`src/rtl/uart_tx_fifo_pkg.sv`:
```
// ============================================================================
//  Module  : uart_tx_fifo_pkg
//  Purpose : Shared widths, FIFO depth default and launch FSM encoding for the
//            UART transmit buffer.
//  Rev     : 1.0  initial release
// ============================================================================
`default_nettype none

package uart_tx_fifo_pkg;

   localparam int c_data_width = 8;
   localparam int c_depth      = 16;

   typedef enum logic [0:0] {
      IDLE      = 1'b0,
      WAIT_DONE = 1'b1
   } tx_state_t;

   // Occupancy after one edge; a same-edge push and pop cancel out.
   function automatic int level_next(input int level, input logic push, input logic pop);
      return level + (push ? 1 : 0) - (pop ? 1 : 0);
   endfunction

endpackage

`default_nettype wire

```
`src/rtl/uart_tx_fifo_sync_fifo.sv`:
```
// ============================================================================
//  Module  : uart_tx_fifo_sync_fifo
//  Purpose : Synchronous FIFO with registered count/full/empty/overflow and a
//            combinational read port at the read pointer.
//  Rev     : 1.0  initial release
// ============================================================================
`default_nettype none

module uart_tx_fifo_sync_fifo
   import uart_tx_fifo_pkg::*;
#(
   parameter int DATA_WIDTH = c_data_width,
   parameter int DEPTH      = c_depth,
   parameter int ADDR_W     = $clog2(DEPTH)
) (
   input  logic                  clk,
   input  logic                  rst_n,
   input  logic                  wr_en,
   input  logic [DATA_WIDTH-1:0] wr_data,
   input  logic                  rd_en,
   output logic [DATA_WIDTH-1:0] rd_data,
   output logic                  full,
   output logic                  empty,
   output logic [ADDR_W:0]       count,
   output logic                  overflow
);

   localparam logic [ADDR_W:0] c_full_level = (ADDR_W+1)'(DEPTH);

   logic [DATA_WIDTH-1:0] r_mem [DEPTH];
   logic [ADDR_W-1:0]     r_wr_ptr;
   logic [ADDR_W-1:0]     r_rd_ptr;
   logic [ADDR_W:0]       r_count;
   logic                  r_full;
   logic                  r_empty;
   logic                  r_overflow;

   logic                  w_push;
   logic                  w_pop;
   logic [ADDR_W:0]       w_count_next;

   // A pop on the same edge frees the slot, so a write into a full FIFO is
   // still accepted when the reader drains one entry at that edge.
   assign w_pop        = rd_en && !r_empty;
   assign w_push       = wr_en && (!r_full || w_pop);
   assign w_count_next = (ADDR_W+1)'(level_next(int'(r_count), w_push, w_pop));

   always_ff @(posedge clk) begin
      if (w_push) begin
         r_mem[r_wr_ptr] <= wr_data;
      end
   end

   always_ff @(posedge clk or negedge rst_n) begin
      if (!rst_n) begin
         r_wr_ptr   <= '0;
         r_rd_ptr   <= '0;
         r_count    <= '0;
         r_full     <= 1'b0;
         r_empty    <= 1'b1;
         r_overflow <= 1'b0;
      end else begin
         if (w_push) begin
            r_wr_ptr <= r_wr_ptr + ADDR_W'(1);
         end
         if (w_pop) begin
            r_rd_ptr <= r_rd_ptr + ADDR_W'(1);
         end
         r_count    <= w_count_next;
         r_full     <= (w_count_next == c_full_level);
         r_empty    <= (w_count_next == '0);
         r_overflow <= wr_en && !w_push;
      end
   end

   assign rd_data  = r_mem[r_rd_ptr];
   assign full     = r_full;
   assign empty    = r_empty;
   assign count    = r_count;
   assign overflow = r_overflow;

endmodule

`default_nettype wire

```
`src/rtl/uart_tx_fifo.sv`:
```
// ============================================================================
//  Module  : uart_tx_fifo
//  Purpose : Byte buffer feeding a UART transmitter; launches one byte per
//            frame and waits for the frame-done pulse before the next.
//  Rev     : 1.0  initial release
// ============================================================================
`default_nettype none

module uart_tx_fifo
   import uart_tx_fifo_pkg::*;
#(
   parameter int DATA_WIDTH = c_data_width,
   parameter int DEPTH      = c_depth,
   parameter int ADDR_W     = $clog2(DEPTH)
) (
   input  logic                  clk,
   input  logic                  rst_n,
   input  logic                  wr_en,
   input  logic [DATA_WIDTH-1:0] wr_data,
   output logic                  full,
   output logic                  empty,
   output logic [ADDR_W:0]       count,
   output logic                  overflow,
   output logic                  tx_start,
   output logic [DATA_WIDTH-1:0] tx_in,
   input  logic                  tx_dv
);

   tx_state_t             r_state;
   tx_state_t             w_state_next;
   logic                  r_tx_start;
   logic [DATA_WIDTH-1:0] r_tx_in;
   logic                  w_tx_start_next;
   logic [DATA_WIDTH-1:0] w_tx_in_next;
   logic                  w_pop;
   logic [DATA_WIDTH-1:0] w_rd_data;

   uart_tx_fifo_sync_fifo #(
      .DATA_WIDTH (DATA_WIDTH),
      .DEPTH      (DEPTH),
      .ADDR_W     (ADDR_W)
   ) u_fifo (
      .clk      (clk),
      .rst_n    (rst_n),
      .wr_en    (wr_en),
      .wr_data  (wr_data),
      .rd_en    (w_pop),
      .rd_data  (w_rd_data),
      .full     (full),
      .empty    (empty),
      .count    (count),
      .overflow (overflow)
   );

   always_ff @(posedge clk or negedge rst_n) begin
      if (!rst_n) begin
         r_state    <= IDLE;
         r_tx_start <= 1'b0;
         r_tx_in    <= '0;
      end else begin
         r_state    <= w_state_next;
         r_tx_start <= w_tx_start_next;
         r_tx_in    <= w_tx_in_next;
      end
   end

   // tx_dv is only meaningful while a frame is outstanding; IDLE ignores it.
   always_comb begin
      w_state_next    = r_state;
      w_pop           = 1'b0;
      w_tx_start_next = 1'b0;
      w_tx_in_next    = r_tx_in;
      case (r_state)
         IDLE: begin
            if (!empty) begin
               w_pop           = 1'b1;
               w_tx_start_next = 1'b1;
               w_tx_in_next    = w_rd_data;
               w_state_next    = WAIT_DONE;
            end
         end
         WAIT_DONE: begin
            if (tx_dv) begin
               w_state_next = IDLE;
            end
         end
         default: begin
            w_state_next = IDLE;
         end
      endcase
   end

   assign tx_start = r_tx_start;
   assign tx_in    = r_tx_in;

endmodule

`default_nettype wire

```
`config.mk`:
```
export PLATFORM = ihp-sg13g2
export DESIGN_NAME = uart_tx_fifo
export DESIGN_NICKNAME = d
export VERILOG_FILES = /design/src/rtl/uart_tx_fifo_pkg.sv /design/src/rtl/uart_tx_fifo_sync_fifo.sv /design/src/rtl/uart_tx_fifo.sv
export SDC_FILE = /design/constraint.sdc
export NUM_CORES = 1
export LEC_CHECK = 0
export BUFFER_PORTS_ARGS = -buffer_cell sg13g2_buf_1
export CORE_AREA = 20 20 175 178
export CTS_BUF_LIST = sg13g2_buf_16
export CTS_CLUSTER_DIAMETER = 150
export DETAILED_ROUTE_END_ITERATION = 10
export DIE_AREA = 0 0 195 198
export PLACE_DENSITY = 0.78
export SETUP_SLACK_MARGIN = 0.1
export SYNTH_ARGS = -nofsm -noshare
export SYNTH_HDL_FRONTEND = slang
export SYNTH_SLANG_ARGS = --single-unit
```
`constraint.sdc`:
```
create_clock -name clk -period 1.1 [get_ports clk]
set_clock_uncertainty 0.1 [all_clocks]
set_input_delay 0.165 -clock clk [delete_from_list [all_inputs] [get_ports clk]]
set_output_delay 0.165 -clock clk [all_outputs]
set_load 0.02 [all_outputs]
```
# Yosys cells after proc, flatten, opt, wreduce, memory -nomap -nowiden
# Memories as Yosys holds them, arrays and structs flattened. A register that Yosys moved wholly into a read port is not among the register bits.
# Index checks and enable logic that the tools add are counted.
[word_totals]
romBits = 0
mem_count = 1
output_inout_bits = 17
reg_bits = 18
input_bits = 12
latchBits = 0
word_cells = 34
ramBits = 128
[memory_table]
columns = ["name", "depth", "width", "rd", "rd_clocked_by_memory_dff", "write_ports", "line_no", "source"]
rows = [
  ["u_fifo.r_mem", 16, 8, 1, 1, 1, "uart_tx_fifo_sync_fifo.sv:30", "logic [DATA_WIDTH-1:0] r_mem [DEPTH];"],
]
[op_classes]
bitwise_logic = 2
reduce_logical = 10
n_eq_ne = 1
magnitude_cmp = 0
n_addsub = 4
muxes = 8
div_mod_pow = 0
n_shift = 0
mul = 0
[op_table]
columns = ["operator", "n"]
rows = [
  ["adder 4 x 1 -> 4 bit, second input constant", 2],
  ["2-to-1 mux 1 bit", 7],
  ["adder 5 bit", 1],
  ["== test 5 bit, second input constant", 1],
  ["zero test 5 bit", 1],
  ["subtractor 5 bit", 1],
  ["zero test 1 bit", 4],
  ["logical AND 1 bit", 3],
  ["inverter 1 bit", 2],
  ["one-hot mux 1 bit (2 select lines)", 1],
  ["AND reduction 2 bit", 1],
  ["logical OR 1 bit", 1],
]

# Depth between registers and ports, before layout
# Gate-level depths: netlist of run 1.
[logic_depth]
word_depth = 9
ltp_mapped = 8
depth_no_buf = 6

# By module
# A second synthesis of run 1 with hierarchy kept.
[hier_totals]
hier_cells = 492
area_unflattened_um2 = 12950.6
[modules_own_cells]
columns = ["module", "cells_per_inst", "seq_area_each_um2", "area_per_inst_um2", "n_inst"]
rows = [
  ["uart_tx_fifo_sync_fifo", 470, 7054.4, 12262.9, 1],
  ["uart_tx_fifo", 22, 489.9, 687.7, 1],
]

# Least setup slack after synthesis of run 1
# OpenSTA, ideal clock, no wires.
[synth_path]
kind = "register to register"
start = "register u_fifo.r_rd_ptr[0]"
end = "register r_tx_in[7], in the netlist tx_in[7], read port of u_fifo.r_mem"
stages_incl_launch_ff = 7
n_path_buf = 2
synth_period_minus_slack_ns = 1.214
setup_time_ns = 0.128
setup_slack_ns = -0.114
arrival_ns = 0.986
required_time_ns = 0.872
cell_sequence = "dfrbpq_1 > buf_4 > buf_2 > mux2_1 > mux4_1 > a21oi_1 > a21oi_1"
[synth_lines]
columns = ["element", "line_no", "source"]
rows = [
  ["from (decl)", "uart_tx_fifo_sync_fifo.sv:32", "logic [ADDR_W-1:0] r_rd_ptr;"],
  ["from (signal assigned)", "uart_tx_fifo_sync_fifo.sv:67", "r_rd_ptr <= r_rd_ptr + ADDR_W'(1);"],
  ["to (decl)", "uart_tx_fifo.sv:32", "logic [DATA_WIDTH-1:0] r_tx_in;"],
]

# Worst setup path after layout of run 1
[layout_path]
start = "register r_state"
end = "register u_fifo.r_wr_ptr[3]"
[layout_between]
elab_chain_cells = 4
[layout_rtl]
columns = ["element", "line_no", "source"]
rows = [
  ["from (decl)", "uart_tx_fifo.sv:29", "tx_state_t r_state;"],
  ["from (signal assigned)", "uart_tx_fifo.sv:61", "r_state <= w_state_next;"],
  ["2-to-1 mux 1 bit", "uart_tx_fifo.sv:73", "case (r_state)"],
  ["logical AND 1 bit", "uart_tx_fifo_sync_fifo.sv:44", "assign w_pop = rd_en && !r_empty;"],
  ["logical OR 1 bit", "uart_tx_fifo_sync_fifo.sv:45", "assign w_push = wr_en && (!r_full || w_pop);"],
  ["logical AND 1 bit", "uart_tx_fifo_sync_fifo.sv:45", ""],
  ["to (signal assigned)", "uart_tx_fifo_sync_fifo.sv:64", "r_wr_ptr <= r_wr_ptr + ADDR_W'(1);"],
  ["to (decl)", "uart_tx_fifo_sync_fifo.sv:31", "logic [ADDR_W-1:0] r_wr_ptr;"],
]
# No other way between the ends.
# A chain may end at the register's enable or synchronous reset.

==> impl_results.md, run 1 <==
- Status: complete, but fails checks
- Failing checks: fanout limit, setup timing
- CP Cell Sequence: nand2b_2 -> inv_4 -> o21ai_1 -> buf_1 -> buf_1 -> buf_1 -> buf_1 -> buf_2 -> nor2_2 -> nand2_2 -> xnor2_1
- Antenna violations before repair: 0
- Syn. warnings: 1
- ANT cells: 0
- Worst-margin pin slew: 300 ps
- Vias in the first global route: 5,348
- CTS Buf Count: 49
- Max_cap viols: 0
- # rows: 41
- Most frequent cell after synthesis: dfrbpq_1
- Area share of the largest cell type after synthesis: 57.9%
- Gp weighted congestion: 0.522
- Die height: 198 um
- Syn_area_per_cell: 23.2 um2
- Sequential element share of the synthesized area: 57.9%
- Clk buf depth: 3
- Post-route cell area: 17,900 um2
- GR Layer Usage Metal3: 13.3%
- Static leakage: 582 nW
- Crit path kind: reg2reg
- Critical Path Stages: 11
- Final setup TNS: -37,430 ps
- Critical Path Sink: u_fifo.r_wr_ptr[3]
- DR WL/cell: 33.2 um
- Buffer and inverter count on the worst path: 6
- # setup viols final: 146
- Yosys cell types: 28
- Max-fanout violation count: 1
- Avg Vias per Cell: 6.29
- Worst-case vdd ir drop: 0.0286 V
- Core ar.: 24,000 um2
- CP required: 1160 ps
- Critical R2R Launch: r_state
- Final hold vios: 0
- Tapcell Cnt: 0
- Final worst path period share: 133%
- DR iter-0 viols: 287
- Critical path origin: r_state
- CP endpoint kind: flop
- Max incr delay on CP: 220 ps
- Fin. max-slew vios: 0
- Worst path most repeated cell: buf_1
- Synth Register Bits: 154
- Yosys top cell by area: dfrbpq_1
- Remaining antenna violation count: 0
- Sinks on Clock Net: 154
- Initial Util: 54.4%
- FILL cells: 805
- Hold Path Class: in2reg
- First drt pass iteration count: 5
- Area growth, synth to finish: 37.3%
- Metal2 GRT Util: 24.3%
- R2R cell count: 11
- Startpoint Class: flop
- Worst Path Arrival: 1520 ps
- RSZ-0062 raised after global routing: yes
- Post-synthesis cell count: 561
- Reg2Reg Setup Slack: -370 ps
- Die X: 195 um
- Hold Path Origin: wr_data[0]
- Final min period: 1470 ps
- Io pins: 29
- PD cells: 1660 nW/um2
- Dpl cell area: 14,700 um2
- Clk slew on worst S/H paths: 20 ps
- Share of cells above drive strength 1: 19.1%
- Fmax: 681 MHz
- Post-Synthesis Cell Area: 13,000 um2
- GRT busiest layer: Metal2
- Largest net degree at the start of global routing: 17
- IO Port Bufs: 28
- Final routed DRC violation total: 0
- Final Routed Wirelength: 27.3 mm
- Synth cell count leaders: dfrbpq_1 (154), mux2_1 (149), buf_1 (31), nand2b_1 (28), nand2_1 (27)
- Delay-heaviest family, CP: buffers and inverters
- Final WS setup: -368 ps
- Layout Nets: 831
- HPWL Detailed: 16.5 mm
- Remaining Overflow, GRT: 0
- Metal4 Use GR: 0.372%
- TritonCTS clock tree: built
- Via count: 5,177
- Reg-to-reg endpoint: u_fifo.r_wr_ptr[3]
- Global-route wire length before repair: 40.0 mm
- Crit-path max FO: 3
- Die area: 38,600 um2
- Total Routing Usage GR: 9.14%
- Root buffer cell: buf_16
- H-tree levels: 5
- Ys flop type: dfrbpq_1
- Critical path's slowest cell: o21ai_1
- Clk Latency, worst-skew pair: 290 ps
- Synth area leaders: dfrbpq_1 (58%), mux2_1 (21%), mux4_1 (4.4%)
- Slew margin rel.: 88.0%
==> worst min-delay path by stage <==
stage,cells past startpoint,slack [ps],end
4_1_cts,2,30,u_fifo.r_mem[0][0]
3_5_place_dp,2,190,tx_in[1]
2_1_floorplan,1,150,r_state
6_report,2,40,u_fifo.r_mem[0][0]
5_1_grt,2,40,u_fifo.r_mem[0][0]
3_3_place_gp,2,190,tx_in[1]
==> area by class of cell <==
class / instances / area [um2] / area share, %
multi-input combinational: 343 / 5120 / 28.6
clock buffer: 49 / 2220 / 12.4
inverter: 7 / 43.5 / 0.243
timing repair buffer: 136 / 2010 / 11.2
sequential: 154 / 7550 / 42.2
tie: 128 / 929 / 5.19
clock inverter: 6 / 32.7 / 0.182
==> flip-flops by register name, indices dropped and copies added, names as in the netlist <==
register         flops
u_fifo.overflow      1
tx_in                8
u_fifo.r_wr_ptr      4
u_fifo.count         5
u_fifo.full          1
u_fifo.r_mem       128
r_state              1
u_fifo.r_rd_ptr      4
u_fifo.empty         1
tx_start             1
==> where the power goes <==
group,internal (mW),switching [mW]
sequential,11.4,1.16
clock,6.46,2.32
combinational,4.80,3.53
==> what timing repair did <==
item / in CTS / in global routing
setup buffers: 12 / 9
hold buffers: 1 / 0
gates resized for setup: 60 / 41
endpoints found under the hold margin: 1 / 0
setup endpoints to repair: 150 / 155
pin swaps: 22 / 20
==> layout by cell type (no fill, tap or decap), types with 8 or more instances in the layout <==
cell type / instances
nand4_1: 10
nand3_1: 15
a22oi_1: 9
o21ai_1: 20
buf_2: 21
buf_1: 69
nor2_1: 10
mux2_1: 149
nand2b_1: 25
dfrbpq_1: 151
buf_16: 62
xnor2_1: 11
nand2_1: 24
inv_1: 12
tiehi: 128
nor2_2: 8
buf_8: 27
mux4_1: 15
a21oi_2: 15
==> cell families (layout without fill, tap and decap cells) <==
group | Yosys count | after routing | share of synthesized area, %
mux | 164 | 164 | 25.1
buf+inv | 63 | 198 | 4.09
other cells | 1 | 128 | 0.0557
flops | 154 | 154 | 57.9
xor+xnor | 13 | 13 | 1.45
simple gates | 117 | 117 | 7.84
compound gates | 49 | 49 | 3.57
==> layer usage <==
layer   wire [um]  part of all wire (%)  vias to the layer above
Metal5          0                     0                        -
Metal2      14900                    55                     2451
Metal4       1560                   5.7                        0
Metal3      10900                    40                      216
Metal1          -                     -                     2510
==> stage by stage <==
| stage | power [mW] | hold WS (ps) | setup WS [ps] | std cells | utilization, % |
|---|---|---|---|---|---|
| after floorplan | 17.2 | 146 | -103 | 688 | - |
| after detailed placement | 19.0 | 194 | -416 | 746 | 61.4 |
| after global placement | 18.7 | 192 | -208 | 745 | 61.4 |
| final | 29.6 | 40.1 | -368 | 823 | 74.7 |
| after CTS | 28.9 | 26.7 | -281 | 814 | 73.3 |
| after global routing | 30.6 | 36.7 | -449 | 823 | 74.7 |
Note: power is estimated with default switching activity, not from simulation.
==> inputs of run 2 (changes only) <==
--- a/config.mk
+++ b/config.mk
@@ -6,13 +6,13 @@
 export NUM_CORES = 1
 export LEC_CHECK = 0
 export BUFFER_PORTS_ARGS = -buffer_cell sg13g2_buf_1
-export CORE_AREA = 20 20 175 178
+export CORE_AREA = 20 20 212 215
 export CTS_BUF_LIST = sg13g2_buf_16
 export CTS_CLUSTER_DIAMETER = 150
 export DETAILED_ROUTE_END_ITERATION = 10
-export DIE_AREA = 0 0 195 198
-export PLACE_DENSITY = 0.78
+export DIE_AREA = 0 0 232 235
 export SETUP_SLACK_MARGIN = 0.1
+export SLEW_MARGIN = 20
 export SYNTH_ARGS = -nofsm -noshare
 export SYNTH_HDL_FRONTEND = slang
 export SYNTH_SLANG_ARGS = --single-unit
==> constraint.sdc (replaced) <==
create_clock -name clk -period 1.1 [get_ports clk]
set_clock_uncertainty 0.1 [all_clocks]
set_input_delay 0.11 -clock clk [delete_from_list [all_inputs] [get_ports clk]]
set_output_delay 0.11 -clock clk [all_outputs]
set_load 0.02 [all_outputs]
==> impl_results.md, run 2 (synthesis results as in run 1) <==
- Cell Count, Final, Fillers Out: 828
- CTS Buf Count: 49
- Hold slack: 24.1 ps
- DR WL/cell: 27.4 um
- Final WS setup: -185 ps
- # setup viols final: 143
- H-tree levels: 5
- # placed instances: 751
- Status: complete, but fails checks
- Clk Latency, worst-skew pair: 290 ps
- Critical path's slowest cell: dfrbpq_1
- # rows: 50
- First drt pass iteration count: 4
- Vias in the first global route: 4,991
- Failing checks: fanout limit, setup timing
- Power after layout: 29.3 mW
- Remaining Overflow, GRT: 0
- Worst Path Arrival: 1350 ps
- Max-fanout violation count: 1
- Multi-input logic area: 5120 um2
- Via count: 4,631
- Fin. max-slew vios: 0
- Largest net degree at the start of global routing: 17
- Sinks on Clock Net: 154
- DR iter-0 viols: 175
- Post-route cell area: 18,000 um2
- Startpoint Class: flop
- Antenna violations before repair: 0
- Largest register FFs: 128
- Remaining antenna violation count: 0
- Final min period: 1280 ps
- Fmax: 778 MHz
- Crit-path max FO: 8
- Worst-margin pin slew: 295 ps
- TritonCTS clock tree: built
- Util after Layout: 49.7%
- Avg Vias per Cell: 5.59
- Delay-heaviest family, CP: simple AND/OR/NAND/NOR gates
- Tapcell Cnt: 0
- Area growth, synth to finish: 38.1%
- CP required: 1160 ps
- Root buffer cell: buf_16
- Static leakage: 1310 nW
- CP Cell Sequence: nand2b_2 -> a21oi_2 -> nand3b_1 -> buf_4 -> or3_1 -> buf_8 -> mux2_1
- Die area: 54,500 um2
- Slew margin rel.: 88.2%
- CP endpoint kind: flop
- HPWL Detailed: 16.2 mm
- Share of cells above drive strength 1: 18.2%
- Gp weighted congestion: 0.493
- Total Routing Usage GR: 5.69%
- PD cells: 1630 nW/um2
- Dpl cell area: 14,800 um2
- Layout Nets: 835
- IO Port Bufs: 28
- RSZ-0062 raised after global routing: yes
- Reg2Reg Setup Slack: -180 ps
- Seq. cell area: 7550 um2
- Final Routed Wirelength: 22.7 mm
- Initial Util: 36.0%
- FILL cells: 1,899
- Worst-case vdd ir drop: 0.0331 V
- Clk buf depth: 3
- Hold Path Class: in2reg
- Max_cap viols: 0
- Clk slew on worst S/H paths: 20 ps
- Io pins: 29
- Core ar.: 36,200 um2
- Final hold vios: 0
- Most common cell after layout, fill and taps aside: dfrbpq_1
- ANT cells: 0
- Die X: 232 um
- Max incr delay on CP: 170 ps
- Largest Register: u_fifo.r_mem
- Global-route wire length before repair: 35.2 mm
- Final routed DRC violation total: 0
- Final worst path period share: 117%
- Commonest cells after routing, fill and taps aside: dfrbpq_1 (152), mux2_1 (149), tiehi (128)
- Die height: 235 um
- Buffer and inverter count on the worst path: 2
- Crit path kind: reg2reg
[run 2: cell types whose count changed in the layout (fill, tap and decap cells not counted), moves of 4 or more]
cell	before	now
buf_2	21	14
nand2_1	24	19
dlygate4sd3_1	1	6
nand2_2	3	8
buf_1	69	73
[run 2: worst paths after layout]
check                           start             endpoint  cells after the start
hold / removal             wr_data[3]  u_fifo.r_mem[14][3]                      2
min in group asynchronous       rst_n   u_fifo.r_wr_ptr[3]                      1
setup reg to reg              r_state   u_fifo.r_mem[4][3]                      7
setup / recovery              r_state   u_fifo.r_mem[4][3]                      7
max in group asynchronous       rst_n             tx_in[7]                      2
hold reg to reg              tx_in[3]             tx_in[3]                      2
[run 2: area by class of cell]
class | count | share of cell area [%]
tie | 128 | 5.16
clock buffer | 49 | 12.3
clock inverter | 7 | 0.212
inverter | 7 | 0.242
multi-input combinational | 343 | 28.4
timing repair buffer | 140 | 11.7
sequential | 154 | 41.9
[run 2: routing by layer]
metal	share of wire (%)	wire, um	vias to the layer above	global-route usage [%]
Metal1	-	-	2517	-
Metal2	53	12100	2055	13.7
Metal3	46	10400	59	9.54
Metal4	0.88	200	0	0
Metal5	0	0	-	0
[run 2: report_power, final]
| group | switching [mW] | internal, mW |
|---|---|---|
| logic | 3.17 | 4.97 |
| clock network | 2.26 | 6.46 |
| registers | 1.03 | 11.4 |
| total | 6.46 | 22.8 |
[run 2: stage by stage]
stage	setup WS (ps)	setup TNS, ps
CTS	-196	-21860
detailed placement	-534	-29120
finish	-185	-19090
global placement	-206	-23020
floorplan	-103	-7110
global route	-261	-29020
[run 2: worst reg2reg max path: stages, from the launching register on]
cell	delay, ps
dfrbpq_1	170
nand2b_2	140
a21oi_2	140
nand3b_1	110
buf_4	100
or3_1	170
buf_8	100
mux2_1	140
[run 2: timing repair]
item / 4_1_cts / 5_1_grt
gates resized for setup: 64 / 21
pin swaps: 24 / 14
setup endpoints to repair: 150 / 151
hold buffers: 6 / 0
setup buffers: 9 / 6
hold endpoints to repair: 12 / 0
==> inputs of run 3 (changes only) <==
--- a/config.mk
+++ b/config.mk
@@ -6,11 +6,11 @@
 export NUM_CORES = 1
 export LEC_CHECK = 0
 export BUFFER_PORTS_ARGS = -buffer_cell sg13g2_buf_1
-export CORE_AREA = 20 20 212 215
+export CORE_AREA = 20 20 156 294
 export CTS_BUF_LIST = sg13g2_buf_16
 export CTS_CLUSTER_DIAMETER = 150
 export DETAILED_ROUTE_END_ITERATION = 10
-export DIE_AREA = 0 0 232 235
+export DIE_AREA = 0 0 176 314
 export SETUP_SLACK_MARGIN = 0.1
 export SLEW_MARGIN = 20
 export SYNTH_ARGS = -nofsm -noshare
==> impl_results.md, run 3 (synthesis results as in run 1) <==
- Clk Latency, worst-skew pair: 290 ps
- Delay-heaviest family, CP: simple AND/OR/NAND/NOR gates
- Largest net degree at the start of global routing: 17
- Most common cell after layout, fill and taps aside: dfrbpq_1
- Layout Nets: 837
- Root buffer cell: buf_16
- Avg Vias per Cell: 5.69
- Internal power: 22.5 mW
- CP required: 1170 ps
- RSZ-0062 raised after global routing: yes
- Worst-margin pin slew: 263 ps
- CP endpoint kind: flop
- IO Port Bufs: 28
- CP Cell Sequence: nand2b_2 -> buf_1 -> a21oi_2 -> nand3b_1 -> buf_2 -> nor2_2 -> buf_8 -> mux2_1
- Worst Path Arrival: 1440 ps
- Static leakage: 1330 nW
- Max incr delay on CP: 180 ps
- Startpoint Class: flop
- DR WL/cell: 28.2 um
- DR iter-0 viols: 235
- Power after layout: 28.8 mW
- PD cells: 1620 nW/um2
- Crit-path max FO: 5
- Global-route wire length before repair: 36.0 mm
- Vias in the first global route: 5,098
- Final hold vios: 0
- H-tree levels: 5
- Max-fanout violation count: 1
- Io pins: 29
- TritonCTS clock tree: built
- Final Routed Wirelength: 23.4 mm
- Clk slew on worst S/H paths: 20 ps
- # setup viols final: 145
- Post-route cell area: 17,800 um2
- Worst-case vdd ir drop: 0.0250 V
- HPWL Detailed: 17.1 mm
- Remaining Overflow, GRT: 0
- Die area: 55,300 um2
- Sw Share: 22.0%
- Cell Count, Final, Fillers Out: 829
- Dpl cell area: 14,900 um2
- Combinational fraction of design power: 26.6%
- Final routed DRC violation total: 0
- Critical path's slowest cell: dfrbpq_2
- Initial Util: 35.8%
- Core ar.: 36,500 um2
- Reg2Reg Setup Slack: -270 ps
- Sw power: 6.35 mW
- Remaining antenna violation count: 0
- Die height: 314 um
- Fin. max-slew vios: 0
- ANT cells: 0
- First drt pass iteration count: 4
- CTS Buf Count: 49
- Largest register FFs: 128
- Slew margin rel.: 89.5%
- Final min period: 1370 ps
- Gp weighted congestion: 0.469
- Final WS setup: -268 ps
- Total Routing Usage GR: 5.98%
- Clk buf depth: 3
- Largest Register: u_fifo.r_mem
- Buffer and inverter count on the worst path: 3
- Final setup TNS: -28,030 ps
- Die X: 176 um
- Commonest cells after routing, fill and taps aside: dfrbpq_1 (150), mux2_1 (149), tiehi (128)
- Failing checks: fanout limit, setup timing
- Reg power frac: 43.1%
- Fmax: 731 MHz
- # placed instances: 752
- Antenna violations before repair: 0
- Tapcell Cnt: 0
- Via count: 4,717
- Sinks on Clock Net: 154
- Max_cap viols: 0
- Crit path kind: reg2reg
- Hold Path Class: in2reg
- Share of cells above drive strength 1: 18.9%
- # rows: 71
- Area growth, synth to finish: 36.7%
- Clk pwr share: 30.2%
- Final worst path period share: 124%
- Status: complete, but fails checks
- Dpl ws: -284 ps
-- run 3: final timing paths --
check | cells after the start | endpoint | startpoint
min in group asynchronous | 1 | tx_in[3] | rst_n
hold reg to reg | 2 | tx_in[3] | tx_in[3]
setup reg to reg | 8 | u_fifo.r_mem[9][4] | r_state
hold / removal | 2 | u_fifo.r_mem[0][0] | wr_data[0]
max in group asynchronous | 2 | u_fifo.empty | rst_n
setup / recovery | 8 | u_fifo.r_mem[9][4] | r_state
-- run 3: what timing repair did --
| action | in CTS | in global routing |
|---|---|---|
| pin swaps | 27 | 16 |
| hold buffers | 6 | 0 |
| setup endpoints to repair | 150 | 156 |
| setup buffers | 10 | 6 |
| resized for setup | 51 | 22 |
| endpoints found under the hold margin | 19 | 0 |
-- run 3: metal layers --
layer | global-route usage, % | wire length, um | vias up | part of all wire [%]
Metal5 | 0 | 0 | - | 0
Metal4 | 0 | 401 | 0 | 1.7
Metal3 | 8.13 | 8930 | 51 | 38
Metal2 | 16.8 | 14100 | 2150 | 60
Metal1 | - | - | 2516 | -
-- run 3: final cells by class --
cell class / count / area (um2)
Clock buffer: 49 / 2220
Clock inverter: 6 / 32.7
Fill cell: 1983 / 18600
Inverter: 7 / 43.5
Multi-Input combinational cell: 343 / 5110
Sequential cell: 154 / 7550
Tie cell: 128 / 929
Timing Repair Buffer: 142 / 1930
-- run 3: through the flow --
step | utilization [%] | hold WS, ps
floorplan | - | 90.9
global placement | 40.8 | 173
detailed placement | 40.8 | 172
CTS | 48.4 | 22.8
global route | 48.9 | 30.4
finish | 48.9 | 45.0
-- run 3: power by group through the flow --
stage / combinational, mW / clock (mW) / sequential (mW)
final: 7.67 / 8.71 / 12.4
after global routing: 8.25 / 9.05 / 12.7
after CTS: 7.36 / 8.80 / 12.5
after detailed placement: 6.62 / 0 / 12.5
after global placement: 6.53 / 0 / 12.4
after floorplan: 5.04 / 0 / 12.2
